--- src/rtl/udp_rx_parser.sv ---
`default_nettype none
// ============================================================================
// Module      : udp_rx_parser
// Description : UDP receive parser. Captures the 8-byte UDP header, matches the
//               destination port against a filter table and forwards payload.
//               Optional checksum verification is enabled by UDP_RX_CSUM_EN.
// Revision    : 1.0 - initial release
// ============================================================================
module udp_rx_parser #(
  parameter int NUM_PORTS = 4,
  parameter int IDX_W     = (NUM_PORTS > 1) ? $clog2(NUM_PORTS) : 1
) (
  input  logic                    aclk,
  input  logic                    aresetn,
  input  logic [7:0]              s_data,
  input  logic                    s_valid,
  input  logic                    s_last,
  input  logic                    ip_header_done,
  input  logic                    ip_header_valid,
  input  logic [16*NUM_PORTS-1:0] port_d_tbl,
  input  logic [NUM_PORTS-1:0]    port_en,
  input  logic [15:0]             pseudo_sum,
  output logic [15:0]             port_s,
  output logic [15:0]             udp_len,
  output logic [IDX_W-1:0]        port_idx,
  output logic                    hdr_done,
  output logic [7:0]              m_data,
  output logic                    m_valid,
  output logic                    m_last,
  output logic                    err_port,
  output logic                    err_len,
  output logic                    csum_err
);

  typedef enum logic [1:0] {
    S_IDLE    = 2'd0,
    S_HDR     = 2'd1,
    S_PAYLOAD = 2'd2,
    S_DROP    = 2'd3
  } state_t;

  localparam logic [15:0] C_HDR_LEN  = 16'd8;
  localparam logic [15:0] C_LAST_OFF = 16'd9;

  state_t      r_state;
  logic [2:0]  r_hdr_cnt;
  logic [15:0] r_src;
  logic [15:0] r_dst;
  logic [15:0] r_len;
  logic [15:0] r_pay_cnt;

  logic [NUM_PORTS-1:0] w_hit;
  logic [IDX_W-1:0]     w_hit_idx;
  logic                 w_any_hit;
  logic                 w_accept;
  logic                 w_hdr_last;
  logic                 w_hdr_ok;
  logic                 w_fin_hdr;
  logic                 w_pay_end;
  logic                 w_fin_pay;
  logic                 w_sum_byte;

  genvar gi;
  generate
    for (gi = 0; gi < NUM_PORTS; gi++) begin : g_match
      assign w_hit[gi] = port_en[gi] && (port_d_tbl[16*gi +: 16] == r_dst);
    end
  endgenerate

  // Descending scan so the lowest matching entry wins.
  always_comb begin
    w_hit_idx = '0;
    for (int i = NUM_PORTS - 1; i >= 0; i--) begin
      if (w_hit[i]) begin
        w_hit_idx = IDX_W'(i);
      end
    end
  end

  assign w_any_hit  = |w_hit;
  assign w_accept   = s_valid && (r_state == S_IDLE) && ip_header_done && ip_header_valid;
  assign w_hdr_last = (r_state == S_HDR) && (r_hdr_cnt == 3'd7);
  assign w_hdr_ok   = s_valid && w_hdr_last && (r_len >= C_HDR_LEN) && w_any_hit;
  assign w_fin_hdr  = w_hdr_ok && (r_len == C_HDR_LEN);
  assign w_pay_end  = (r_pay_cnt == (udp_len - C_LAST_OFF));
  assign w_fin_pay  = s_valid && (r_state == S_PAYLOAD) && w_pay_end;
  assign w_sum_byte = s_valid && ((r_state == S_HDR) || (r_state == S_PAYLOAD));

  always_ff @(posedge aclk or negedge aresetn) begin
    if (!aresetn) begin
      r_state   <= S_IDLE;
      r_hdr_cnt <= 3'd0;
      r_src     <= 16'd0;
      r_dst     <= 16'd0;
      r_len     <= 16'd0;
      r_pay_cnt <= 16'd0;
      port_s    <= 16'd0;
      udp_len   <= 16'd0;
      port_idx  <= '0;
      hdr_done  <= 1'b0;
      m_data    <= 8'd0;
      m_valid   <= 1'b0;
      m_last    <= 1'b0;
      err_port  <= 1'b0;
      err_len   <= 1'b0;
    end else begin
      hdr_done <= 1'b0;
      err_port <= 1'b0;
      err_len  <= 1'b0;
      m_valid  <= 1'b0;
      m_last   <= 1'b0;
      if (s_valid) begin
        case (r_state)
          S_IDLE: begin
            if (w_accept) begin
              r_src[15:8] <= s_data;
              r_hdr_cnt   <= 3'd1;
              if (s_last) begin
                err_len <= 1'b1;
              end else begin
                r_state <= S_HDR;
              end
            end else if (ip_header_done && !s_last) begin
              r_state <= S_DROP;
            end
          end
          S_HDR: begin
            r_hdr_cnt <= r_hdr_cnt + 3'd1;
            case (r_hdr_cnt)
              3'd1:    r_src[7:0]  <= s_data;
              3'd2:    r_dst[15:8] <= s_data;
              3'd3:    r_dst[7:0]  <= s_data;
              3'd4:    r_len[15:8] <= s_data;
              3'd5:    r_len[7:0]  <= s_data;
              default: ;
            endcase
            if (r_hdr_cnt == 3'd7) begin
              if (r_len < C_HDR_LEN) begin
                err_len <= 1'b1;
                r_state <= s_last ? S_IDLE : S_DROP;
              end else if (!w_any_hit) begin
                err_port <= 1'b1;
                r_state  <= s_last ? S_IDLE : S_DROP;
              end else begin
                hdr_done  <= 1'b1;
                port_s    <= r_src;
                udp_len   <= r_len;
                port_idx  <= w_hit_idx;
                r_pay_cnt <= 16'd0;
                if (r_len == C_HDR_LEN) begin
                  r_state <= S_IDLE;
                end else if (s_last) begin
                  err_len <= 1'b1;
                  r_state <= S_IDLE;
                end else begin
                  r_state <= S_PAYLOAD;
                end
              end
            end else if (s_last) begin
              err_len <= 1'b1;
              r_state <= S_IDLE;
            end
          end
          S_PAYLOAD: begin
            m_data    <= s_data;
            m_valid   <= 1'b1;
            r_pay_cnt <= r_pay_cnt + 16'd1;
            if (w_pay_end) begin
              m_last  <= 1'b1;
              r_state <= s_last ? S_IDLE : S_DROP;
            end else if (s_last) begin
              m_last  <= 1'b1;
              err_len <= 1'b1;
              r_state <= S_IDLE;
            end
          end
          S_DROP: begin
            if (s_last) begin
              r_state <= S_IDLE;
            end
          end
          default: r_state <= S_IDLE;
        endcase
      end
    end
  end

`ifdef UDP_RX_CSUM_EN
  function automatic logic [15:0] f_oc_add(input logic [15:0] a, input logic [15:0] b);
    logic [16:0] s;
    s = {1'b0, a} + {1'b0, b};
    return s[15:0] + {15'd0, s[16]};
  endfunction

  logic [15:0] r_sum;
  logic [15:0] r_fld;
  logic [7:0]  r_hi;
  logic        r_odd;
  logic        r_chk_pend;
  logic        r_chk_bad;
  logic        r_csum_err;
  logic [15:0] w_pair;
  logic [15:0] w_final;
  logic [15:0] w_fld;

  // An unpaired trailing byte is padded with 0x00 in the low half.
  assign w_pair  = r_odd ? {r_hi, s_data} : {s_data, 8'h00};
  assign w_final = f_oc_add(r_sum, w_pair);
  assign w_fld   = (r_state == S_HDR) ? {r_fld[15:8], s_data} : r_fld;

  always_ff @(posedge aclk or negedge aresetn) begin
    if (!aresetn) begin
      r_sum      <= 16'd0;
      r_fld      <= 16'd0;
      r_hi       <= 8'd0;
      r_odd      <= 1'b0;
      r_chk_pend <= 1'b0;
      r_chk_bad  <= 1'b0;
      r_csum_err <= 1'b0;
    end else begin
      r_chk_pend <= 1'b0;
      r_csum_err <= r_chk_pend && r_chk_bad;
      if (w_accept) begin
        r_sum <= pseudo_sum;
        r_hi  <= s_data;
        r_odd <= 1'b1;
      end else if (w_sum_byte) begin
        if (r_odd) begin
          r_sum <= w_final;
          r_odd <= 1'b0;
        end else begin
          r_hi  <= s_data;
          r_odd <= 1'b1;
        end
        if ((r_state == S_HDR) && (r_hdr_cnt == 3'd6)) begin
          r_fld[15:8] <= s_data;
        end
        if (w_hdr_last) begin
          r_fld[7:0] <= s_data;
        end
        if (w_fin_hdr || w_fin_pay) begin
          r_chk_pend <= 1'b1;
          r_chk_bad  <= (w_final != 16'hFFFF) && (w_fld != 16'h0000);
        end
      end
    end
  end

  assign csum_err = r_csum_err;
`else
  logic w_unused_csum;
  assign w_unused_csum = ^{pseudo_sum, w_fin_hdr, w_fin_pay, w_sum_byte};
  assign csum_err      = 1'b0;
`endif

endmodule
`default_nettype wire

--- config.mk ---
export PLATFORM = asap7
export DESIGN_NAME = udp_rx_parser
export DESIGN_NICKNAME = d
export VERILOG_FILES = /design/src/rtl/udp_rx_parser.sv
export SDC_FILE = /design/constraint.sdc
export NUM_CORES = 1
export LEC_CHECK = 0
export BUFFER_PORTS_ARGS = -buffer_cell BUFx2_ASAP7_75t_R
export CAP_MARGIN = 20
export CORE_MARGIN = 0.5
export CORE_UTILIZATION = 40
export CORNER = BC
export DETAILED_ROUTE_END_ITERATION = 10
export PLACE_DENSITY_LB_ADDON = 0.15
export SLEW_MARGIN = 25
export SYNTH_ARGS = -nofsm -noshare
export SYNTH_HDL_FRONTEND = slang
export SYNTH_SLANG_ARGS = --single-unit
--- constraint.sdc ---
# times in ps, capacitances in fF
create_clock -name aclk -period 252 [get_ports aclk]
set_input_delay 12.6 -clock aclk [delete_from_list [all_inputs] [get_ports aclk]]
set_output_delay 12.6 -clock aclk [all_outputs]
set_load 0.5 [all_outputs]
== Yosys cells after proc, flatten, opt, wreduce, memory -nomap -nowiden ==
Cells that the tools add are included.

* Add/sub/neg operators: 3
* Magnitude comparators: 1
* Eq/ne operators: 21
* Multiplexer cells: 46
* Bitwise logic cells: 1
* Reduce and logical (&&, ||, !) cells: 24

{| class="wikitable"
|+ Operators by type and width
! kind !! number
|-
| 16-bit == test || 5
|-
| 16-bit two-way mux || 3
|-
| 16-bit case mux with 2 select lines || 1
|-
| 2-bit two-way mux || 15
|-
| 3-bit AND reduction || 8
|-
| 1-bit two-way mux || 23
|-
| 16-bit by 1-bit adder with 16-bit output (second input constant) || 1
|-
| 16-bit by 4-bit == test with 1-bit output (second input constant) || 1
|-
| 16-bit by 4-bit < comparator with 1-bit output (second input constant) || 1
|-
| 16-bit by 4-bit subtractor with 16-bit output (second input constant) || 1
|-
| 5-bit AND reduction || 2
|-
| 3-bit == test (second input constant) || 3
|-
| 1-bit logical AND || 8
|-
| 2-bit case mux with 4 select lines || 1
|-
| 3-bit by 2-bit == test with 1-bit output (second input constant) || 2
|-
| 2-bit != test (second input constant) || 3
|-
| 3-bit case mux with 2 select lines || 1
|-
| 2-bit == test (second input constant) || 2
|-
| 2-bit nonzero test || 2
|-
| 4-bit OR reduction || 1
|-
| 3-bit by 1-bit adder with 3-bit output (second input constant) || 1
|-
| 3-bit by 1-bit == test with 1-bit output (second input constant) || 1
|-
| 3-bit two-way mux || 1
|-
| 3-bit by 2-bit != test with 1-bit output (second input constant) || 1
|-
| 8 further kinds || 8
|}

* Flip-flop bits (word level): 116

== Depth between registers and ports, before layout ==
Gate-level depths: netlist (run 1).

* Depth after elaboration: 8
* Depth in mapped cells: 11
* Mapped depth without buffers: 8

== Worst setup path before layout (run 1) ==
Ideal clock, no wire load.

* Kind: flip-flop to flip-flop
* From: reg r_dst[3]
* To: reg r_pay_cnt[9]
* Data arrival time: 244.9 ps
* Data required time: 237.4 ps
* Setup slack: -7.4 ps
* Stages on the path, launching flop included: 9
* Clock period less this slack: 259.4 ps
* Cell sequence: DFFASRHQNx1 XOR2x1 AND5x1 AND4x1 AO33x2 OA211x2 OA211x2 XNOR2x1 AND2x4

* Cells in the longest elaborated chain, start to end: 5
* Elaborated cells between the ends (all ways): 11
* Classes of those cells: eq/ne (5); reduce/logical (6)

{| class="wikitable"
|+ Ends and longest elaborated chain
! item !! RTL line !! text
|-
| start, declared || 48 || <nowiki>logic [15:0] r_dst;</nowiki>
|-
| start signal, assigned || 132 || <nowiki>3'd3: r_dst[7:0] <= s_data;</nowiki>
|-
| 16-bit == test || 66 || <nowiki>assign w_hit[gi] = port_en[gi] && (port_d_tbl[16*gi +: 16] == r_dst);</nowiki>
|-
| 1-bit logical AND || 66 ||
|-
| 4-bit OR reduction * || 80 || <nowiki>assign w_any_hit = |w_hit;</nowiki>
|-
| 2-bit != test (no source line) * || - ||
|-
| 5-bit AND reduction (no source line) * || - ||
|-
| end signal, assigned || 167 || <nowiki>r_pay_cnt <= r_pay_cnt + 16'd1;</nowiki>
|-
| end, declared || 50 || <nowiki>logic [15:0] r_pay_cnt;</nowiki>
|}

Every way passes the cells marked *; elsewhere a longest branch is shown, timed or not.
A chain may end at the register's enable or synchronous reset.

== Worst setup path after layout (run 1) ==
* From: reg r_dst[3]
* To: reg r_pay_cnt[8]

The elaborated chain is that of the path after synthesis.

==> results of run 1 <==
flip-flops by register name, indices dropped and copies added (netlist names), 3 cells and up:
name / count
port_s: 16
r_hdr_cnt: 3
m_data: 8
r_src: 16
r_pay_cnt: 16
r_len: 16
udp_len: 16
r_dst: 16
power by group:
part           switching [mW]  internal [mW]  leakage (nW)
Combinational           0.637          0.898          68.9
Clock                   0.335          0.447          4.41
Sequential              0.196          0.923          13.2
path summary, 6_finish.rpt:
check	startpoint	endpoint	cells after the start
min	port_d_tbl[56]	hdr_done	4
max reg2reg	r_dst[3]	r_pay_cnt[8]	9
min reg2reg	r_src[3]	port_s[3]	2
max in group asynchronous	aresetn	r_src[7]	7
min in group asynchronous	aresetn	r_pay_cnt[15]	6
max	r_dst[3]	r_pay_cnt[8]	9
per-layer routing:
metal	vias up	share of wire (%)	global-route usage, %
M7	-	0	0
M5	0	2.2	2.09
M6	0	0	0
M1	2972	-	-
M4	99	7.6	2.42
M3	458	51	22.1
M2	4461	39	25.8
critical path, stage by stage (launching register included):
cell and delay [ps]:
DFFASRHQNx1 58, BUFx3 21, XOR2x2 23, AND3x1 20, AND5x1 29, AO22x2 19
OA21x2 16, OA211x2 28, XNOR2x2 24, AND2x4 13
what timing repair did:
| action | CTS | global route |
|---|---|---|
| endpoints found under the setup margin | 49 | 49 |
| gates cloned | 7 | 0 |
| gates resized for setup | 24 | 8 |
| hold buffers | 40 | 2 |
| setup buffers | 18 | 3 |
| endpoints found under the hold margin | 130 | 4 |
| pin swaps | 16 | 17 |
layout make-up:
class                      count  area, µm²  share of cell area (%)
multi-input combinational    471       51.9                    37.9
sequential                   116       44.0                    32.1
timing repair buffer         283       24.0                    17.5
tie                          117       5.12                    3.74
clock buffer                  20       3.79                    2.77
tap                          118       3.44                    2.51
inverter                      73       3.19                    2.33
clock inverter                12       1.53                    1.12
placed cells by master, fill, tap and decap left out, types with 38 or more instances in the layout:
master,instances
DFFASRHQNx1,116
XOR2x2,38
AO21x1,56
NAND2x1,61
BUFx3,91
BUFx2,171
OA21x2,69
INVx1,73
NOR2x1,42
TIEHIx1,116
through the flow:
stage / instances / total power [mW] / TNS, ps / instance area, µm²
3_5_place_dp: 1109 / 2.58 / -544 / 124
2_1_floorplan: 815 / 2.24 / -10.2 / 108
6_report: 1210 / 3.44 / -632 / 137
3_3_place_gp: 1109 / 2.58 / -519 / 124
4_1_cts: 1206 / 3.42 / -502 / 136
5_1_grt: 1210 / 3.54 / -860 / 137
cell families after synthesis:
logic type	Yosys count	synth area share, %
AND/OR/NAND/NOR	225	20.8
AO/OA/AOI/OAI	177	18.2
flip-flops	116	42.9
buffers and inverters	113	7.42
XOR/XNOR	65	10.3
adder cells (fa/ha/maj)	2	0.256
other	2	0.0853
==> impl_metrics.yaml, run 1 <==
synthesis:
  syn_area_per_cell_um2: 0.147
  yosysSeqAreaShare_pct: 42.9
  yosys_warnings: 1
  synth_area_leaders: "DFFASRHQNx1 43%, OA21x2 6.9%, XOR2x2 5.9%, NAND2x1 5.5%, AO21x1 4.8%"
  yosys_register_bits: 116
  synth_top_area_share_pct: 42.9
  synthesis.area_um2: 103
  synthArstFlopShare_pct: 100
  synth_cells: 700
  synthFlopType: "DFFASRHQNx1"
  synth.largest_area_cell: "DFFASRHQNx1"
  synth.most_common_cell: "DFFASRHQNx1"
  synth.distinct_cells: 44
  synth_commonest_cells: "116 x DFFASRHQNx1, 73 x INVx1, 69 x OA21x2"
detailed_routing:
  viasPerCell: 6.60
  wl_per_cell_um: 2.06
  num_vias: 7990
  drt_pass1_iterations: 4
  wirelength_um: 2500
  wl_m4_um: 189
  wl_m2_um: 984
  route.m3.wl_um: 1270
  drt_iter0_markers: 153
  drc_errors: 0
  ant_nets: 0
clock_network:
  h-tree-depth: 4
  cts.reportedPaths.clkPinSlew_ps: 14
  tritoncts: "built"
  clkSinkCount: 116
  root_buffer: "BUFx4"
  cts_buffers: 17
  cts_buffer_depth: 2
  clk_latency_ps: 63
floorplan:
  die_w_um: 17.0
  die_area_um2: 290
  io_pins: 146
  initial_utilization_pct: 40.4
  fp-row-count: 59
  die_h_um: 17.0
  core_region_area_um2: 254
sta:
  finalSetupViolCount: 48
  rsz0062_at_grt: "true"
  skew_ps: 4.74
  slew_viol_final: 0
  max_freq_mhz: 3710
  hold_viol: 0
  final.min_clock_period_ps: 269
  worst_slack_ps: -17.3
  slew_headroom_pct: 52.6
  fin_crit_sh_pct: 107
  hold_slack_ps: 0.0668
  tightestPinTransition_ps: 152
final_layout:
  fin_util_pct: 54.0
  num_antenna_cells: 0
  layout.nets: 1177
  drive_above_1_share_pct: 47.0
  area_growth_pct: 33.5
  fillerInstances: 1385
outcome:
  status: "finished, violations left"
  violations: "setup timing"
global_route:
  grt_pass1_vias: 7476
  grt_overflow: 0
  grt_max_degree: 60
  grt_pass1_wl_um: 3820
  grt_usage_pct: 10.7
critical_path:
  cp_data_arrival_time_ps: 317
  r2r_slack_ps: -17
  critPathKind: "reg2reg"
  worstPathRequired_ps: 300
  critical_path.startpoint_type: "flip-flop"
  path_max_fanout: 7
  end_kind: "flip-flop"
pwr:
  power_density_nw_per_um2: 25100
  ir_drop_uv: 9990
  cellLeakagePower_nw: 86.6
job:
  cap_violations: 0
placed_design:
  place.port_buffers: 128
  globalplace.congestion: 0.582
  dp_hpwl_um: 1800
  dp_slack_ps: -15.1
hold_path:
  min_path_type: "in2reg"
(Power assumes the default switching activity.)
==> run 2, diff against run 1 <==
--- a/config.mk
+++ b/config.mk
@@ -12,6 +12,7 @@
 export CORNER = BC
 export DETAILED_ROUTE_END_ITERATION = 10
 export PLACE_DENSITY_LB_ADDON = 0.15
+export REMOVE_ABC_BUFFERS = 1
 export SLEW_MARGIN = 25
 export SYNTH_ARGS = -nofsm -noshare
 export SYNTH_HDL_FRONTEND = slang
==> impl_metrics.yaml, run 2 (synthesis gave the netlist of run 1 again) <==
final_layout:
  ff_latch_area_um2: 44.0
  drive_above_1_share_pct: 46.9
  layout_commonest_cell: "BUFx2"
  multi_input_area_um2: 51.7
  area_growth_pct: 33.3
  num_antenna_cells: 0
  layout_common_cells: "168 x BUFx2, 116 x DFFASRHQNx1, 116 x TIEHIx1, 92 x BUFx3, 73 x INVx1"
  fin_util_pct: 53.9
  fillerInstances: 1449
  final_cells: 1212
  layout.nets: 1179
clock_network:
  cts.reportedPaths.clkPinSlew_ps: 11
  root_buffer: "BUFx4"
  tritoncts: "built"
  cts_buffer_depth: 2
  cts_buffers: 17
  clkSinkCount: 116
  clk_latency_ps: 62
  h-tree-depth: 4
critical_path:
  worstPathRequired_ps: 297
  r2r_slack_ps: -16
  critPathKind: "reg2reg"
  crit_chain: "BUFx3 > OA22x2 > OA211x2 > AND4x1 > AO33x2 > NAND2x2 > NAND2x2 > BUFx6f > NAND2x1 > OA21x2"
  cp_data_arrival_time_ps: 314
  crit_slowest_cell: "DFFASRHQNx1"
  worstReg2RegEnd: "port_s[15]"
  cpMostUsedCell: "NAND2x2"
  worstRegToRegCells: 10
  crit_buf_inv: 2
  r2r-start: "r_dst[4]"
  critical_path.startpoint_type: "flip-flop"
  critPathTopFamily: "compound AO/OA/AOI/OAI gates"
  end_kind: "flip-flop"
  path_max_fanout: 9
  slowest_delay_ps: 48
hold_path:
  whs_endpoint: "m_data[3]"
  min_path_type: "in2reg"
  min-delay-start: "s_data[3]"
  hold_depth: 5
pwr:
  cellLeakagePower_nw: 86.8
  power_density_nw_per_um2: 25500
  ir_drop_uv: 7610
  power_mw: 3.49
sta:
  tightestPinTransition_ps: 125
  max_freq_mhz: 3730
  worst_slack_ps: -16.0
  finalSetupViolCount: 48
  rsz0062_at_grt: "true"
  fin_setup_tns_ps: -533
  skew_ps: 5.05
  slew_viol_final: 0
  slew_headroom_pct: 61.1
  fin_crit_sh_pct: 106
  final.min_clock_period_ps: 268
  hold_viol: 0
floorplan:
  fp-row-count: 59
  die_w_um: 17.0
  initial_utilization_pct: 40.4
  io_pins: 146
  die_area_um2: 290
  die_h_um: 17.0
  core_region_area_um2: 254
global_route:
  grt_max_degree: 38
  grt.busiest_layer: "M2"
  grt_pass1_wl_um: 3810
  grt_pass1_vias: 7466
  grt.m3_usage_pct: 22.2
  use_m4_pct: 2.34
  grt_usage_pct: 10.7
  grt_use_m2_pct: 25.2
  grt_overflow: 0
detailed_routing:
  wl_per_cell_um: 2.05
  drt_pass1_iterations: 4
  num_vias: 7955
  wirelength_um: 2480
  ant_nets: 0
  drc_errors: 0
  viasPerCell: 6.56
  drt_iter0_markers: 139
placed_design:
  globalplace.congestion: 0.567
  placed_cells: 1113
  place.port_buffers: 128
  dp_hpwl_um: 1770
job:
  cap_violations: 0
outcome:
  violations: "setup timing"
  status: "finished, violations left"
-- run 2: changes by cell type in the layout (fill, tap and decap cells not counted), moves of 2 or more --
cell,delta
NOR2x2,-2
BUFx12,+2
NAND2x1,-4
CKINVDCx5p33,-2
INVx5,-2
NAND2x2,+4
BUFx12f,-3
BUFx2,-3
BUFx6f,+6
INVx3,-2
AND3x1,+3
AND3x4,-2
INVx4,+3
NOR2x1,+2
-- run 2: what timing repair did --
action                     4_1_cts  5_1_grt
pin swaps                       28       27
setup buffers                   17        4
hold endpoints to repair        95        4
cloned                           6        1
setup endpoints to repair       47       49
gates resized for setup         20        8
hold buffers                    36        3
-- run 2: per-stage QoR --
| stage | cell area, µm² | hold WS, ps | setup WS (ps) |
|---|---|---|---|
| floorplan | 103 | -4.30 | -60.8 |
| global placement | 125 | 38.1 | -13.5 |
| detailed placement | 125 | 39.0 | -15.9 |
| CTS | 136 | 0.266 | -13.8 |
| global route | 137 | 0.449 | -22.3 |
| finish | 137 | 3.08 | -16.0 |
-- run 2: worst reg2reg max path: cells and delay by family, from the launching register on --
family,cells,stage delay [ps]
AO/OA/AOI/OAI,4,93
AND/OR/NAND/NOR,4,66
flip-flops,1,48
buffers and inverters,2,45
-- run 2: worst max path at each step --
stage | slack [ps] | depth (start not counted) | to | from
floorplan | -61 | 7 | port_s[0] | r_dst[13]
global placement | -14 | 10 | r_pay_cnt[4] | r_dst[4]
detailed placement | -16 | 10 | r_pay_cnt[4] | r_dst[4]
CTS | -14 | 10 | port_s[11] | r_dst[4]
global route | -22 | 11 | port_s[15] | r_dst[5]
finish | -16 | 10 | port_s[15] | r_dst[4]
-- run 2: layout make-up --
cell class / count / area share (%)
multi-input combinational: 471 / 37.8
clock buffer: 23 / 3.24
tap: 118 / 2.52
sequential: 116 / 32.1
timing repair buffer: 285 / 17.6
clock inverter: 9 / 0.586
inverter: 73 / 2.33
tie: 117 / 3.74
-- run 2: power by group --
group	internal (mW)	leakage (nW)	switching, mW
Combinational	0.907	68.8	0.640
Sequential	0.923	13.2	0.187
Clock	0.507	4.77	0.321
Total	2.34	86.8	1.15
-- run 2: layer usage --
metal	wire (µm)	share of wire [%]
M4	177	7.1
M3	1260	51
M6	0	0
M5	68	2.7
M7	0	0
M2	975	39
==> run 3, diff against run 2 <==
--- a/config.mk
+++ b/config.mk
@@ -7,6 +7,7 @@
 export LEC_CHECK = 0
 export BUFFER_PORTS_ARGS = -buffer_cell BUFx2_ASAP7_75t_R
 export CAP_MARGIN = 20
+export CORE_ASPECT_RATIO = 0.6
 export CORE_MARGIN = 0.5
 export CORE_UTILIZATION = 40
 export CORNER = BC
==> impl_metrics.yaml, run 3 (synthesis gave the netlist of run 1 again) <==
final_layout:
  layout.nets: 1186
  layout_commonest_cell: "BUFx2"
  drive_above_1_share_pct: 47.5
  layout_common_cells: "175 x BUFx2, 116 x DFFASRHQNx1, 116 x TIEHIx1, 95 x BUFx3, 73 x INVx1"
  fillerInstances: 1375
  num_antenna_cells: 0
  area_growth_pct: 33.8
pwr:
  cellLeakagePower_nw: 88.2
  ir_drop_uv: 10300
  power_mw: 3.55
  power_density_nw_per_um2: 25900
detailed_routing:
  num_vias: 8238
  drt_pass1_iterations: 4
  viasPerCell: 6.92
  drc_errors: 0
  wirelength_um: 2570
  drt_iter0_markers: 172
  ant_nets: 0
  wl_per_cell_um: 2.16
global_route:
  grt.m3_usage_pct: 17.1
  grt_max_degree: 66
  grt_pass1_wl_um: 3860
  grt_use_m2_pct: 30.4
  grt_usage_pct: 10.9
  use_m4_pct: 4.22
  grt_pass1_vias: 7249
  grt.busiest_layer: "M2"
  grt_overflow: 0
sta:
  slew_viol_final: 0
  slew_headroom_pct: 59.4
  fin_setup_tns_ps: -780
  max_freq_mhz: 3680
  rsz0062_at_grt: "true"
  fin_crit_sh_pct: 108
  finalSetupViolCount: 49
  final.min_clock_period_ps: 272
  worst_slack_ps: -19.8
  hold_viol: 2
  tightestPinTransition_ps: 130
  skew_ps: 6.96
  hold_slack_ps: -1.05
critical_path:
  crit_chain: "XOR2x2 > AND4x1 > AND3x1 > AO32x1 > BUFx3 > NAND2x2 > NAND2x2 > BUFx6f > BUFx16f > OA21x2"
  slowest_delay_ps: 60
  worstPathRequired_ps: 301
  crit_slowest_cell: "DFFASRHQNx1"
  cp_data_arrival_time_ps: 321
  cpMostUsedCell: "NAND2x2"
  critPathKind: "reg2reg"
  critical_path.startpoint_type: "flip-flop"
  end_kind: "flip-flop"
  path_max_fanout: 7
clock_network:
  cts_buffers: 17
  h-tree-depth: 4
  root_buffer: "BUFx4"
  clkSinkCount: 116
  cts.reportedPaths.clkPinSlew_ps: 12
  tritoncts: "built"
  clk_latency_ps: 66
  cts_buffer_depth: 2
floorplan:
  core_region_area_um2: 251
  fp-row-count: 45
  die_area_um2: 291
  die_h_um: 13.4
  io_pins: 146
  initial_utilization_pct: 40.9
  die_w_um: 21.7
job:
  cap_violations: 0
placed_design:
  dp_hpwl_um: 1890
  globalplace.congestion: 0.585
  place.port_buffers: 128
  dp_slack_ps: -22.1
outcome:
  status: "finished, violations left"
  violations: "hold timing, setup timing"
hold_path:
  min_path_type: "in2async"
==> run 3: cell count changes in the layout (fill, tap and decap cells not counted), sizes merged <==
cell and delta:
NAND2 -1, INV -4, BUF +12
==> run 3: metal layers <==
layer	wire [µm]	part of all wire, %	up-vias
M1	-	-	2986
M2	1170	46	4538
M3	1010	39	598
M4	320	12	116
M5	63	2.5	0
M6	0	0	0
M7	0	0	-
==> run 3: layout make-up <==
| class | instances | area (µm²) | area share, % |
|---|---|---|---|
| sequential | 116 | 44.0 | 32.0 |
| multi-input combinational | 470 | 51.7 | 37.7 |
| clock buffer | 27 | 4.93 | 3.59 |
| tap | 90 | 2.62 | 1.91 |
| inverter | 73 | 3.19 | 2.33 |
| tie | 117 | 5.12 | 3.73 |
| timing repair buffer | 293 | 25.2 | 18.4 |
| clock inverter | 5 | 0.437 | 0.319 |
==> run 3: power breakdown <==
group          internal, mW  switching [mW]  total, mW
clock network         0.544           0.302      0.846
logic                 0.927           0.661       1.59
registers             0.923           0.190       1.11
total                  2.39            1.15       3.55
==> run 3: final timing paths <==
| check | start | end | slack, ps | cells after the start |
|---|---|---|---|---|
| max | r_dst[2] | port_s[6] | -20 | 10 |
| min | aresetn | r_dst[11] | -1 | 5 |
| max reg2reg | r_dst[2] | port_s[6] | -20 | 10 |
| max in group asynchronous | aresetn | port_s[4] | 204 | 5 |
| min in group aclk | s_valid | r_state[0] | 4 | 5 |
| min reg2reg | r_src[2] | port_s[2] | 47 | 2 |
==> run 3: timing repair <==
action	CTS	global route
hold endpoints to repair	80	1
resized for setup	18	6
endpoints found under the setup margin	49	50
hold buffers	43	1
setup buffers	15	7
pin swaps	24	11
cloned	6	1
==> run 3: critical path: cells and delay by family, from the launching register on <==
| family | cells | cell delay, ps |
|---|---|---|
| AO/OA/AOI/OAI | 2 | 41 |
| buffers and inverters | 3 | 52 |
| XOR/XNOR | 1 | 31 |
| flip-flops | 1 | 60 |
| AND/OR/NAND/NOR | 4 | 65 |
==> run 3: metrics by stage <==
| step | instances | instance area [µm²] | hold WS [ps] | util (%) |
|---|---|---|---|---|
| 2_1_floorplan | 775 | 103 | -4.30 | - |
| 3_3_place_gp | 1088 | 125 | 23.4 | 49.7 |
| 3_5_place_dp | 1088 | 125 | 23.9 | 49.7 |
| 4_1_cts | 1183 | 137 | 0.235 | 54.5 |
| 5_1_grt | 1191 | 137 | 1.23 | 54.8 |
| 6_report | 1191 | 137 | -1.05 | 54.8 |
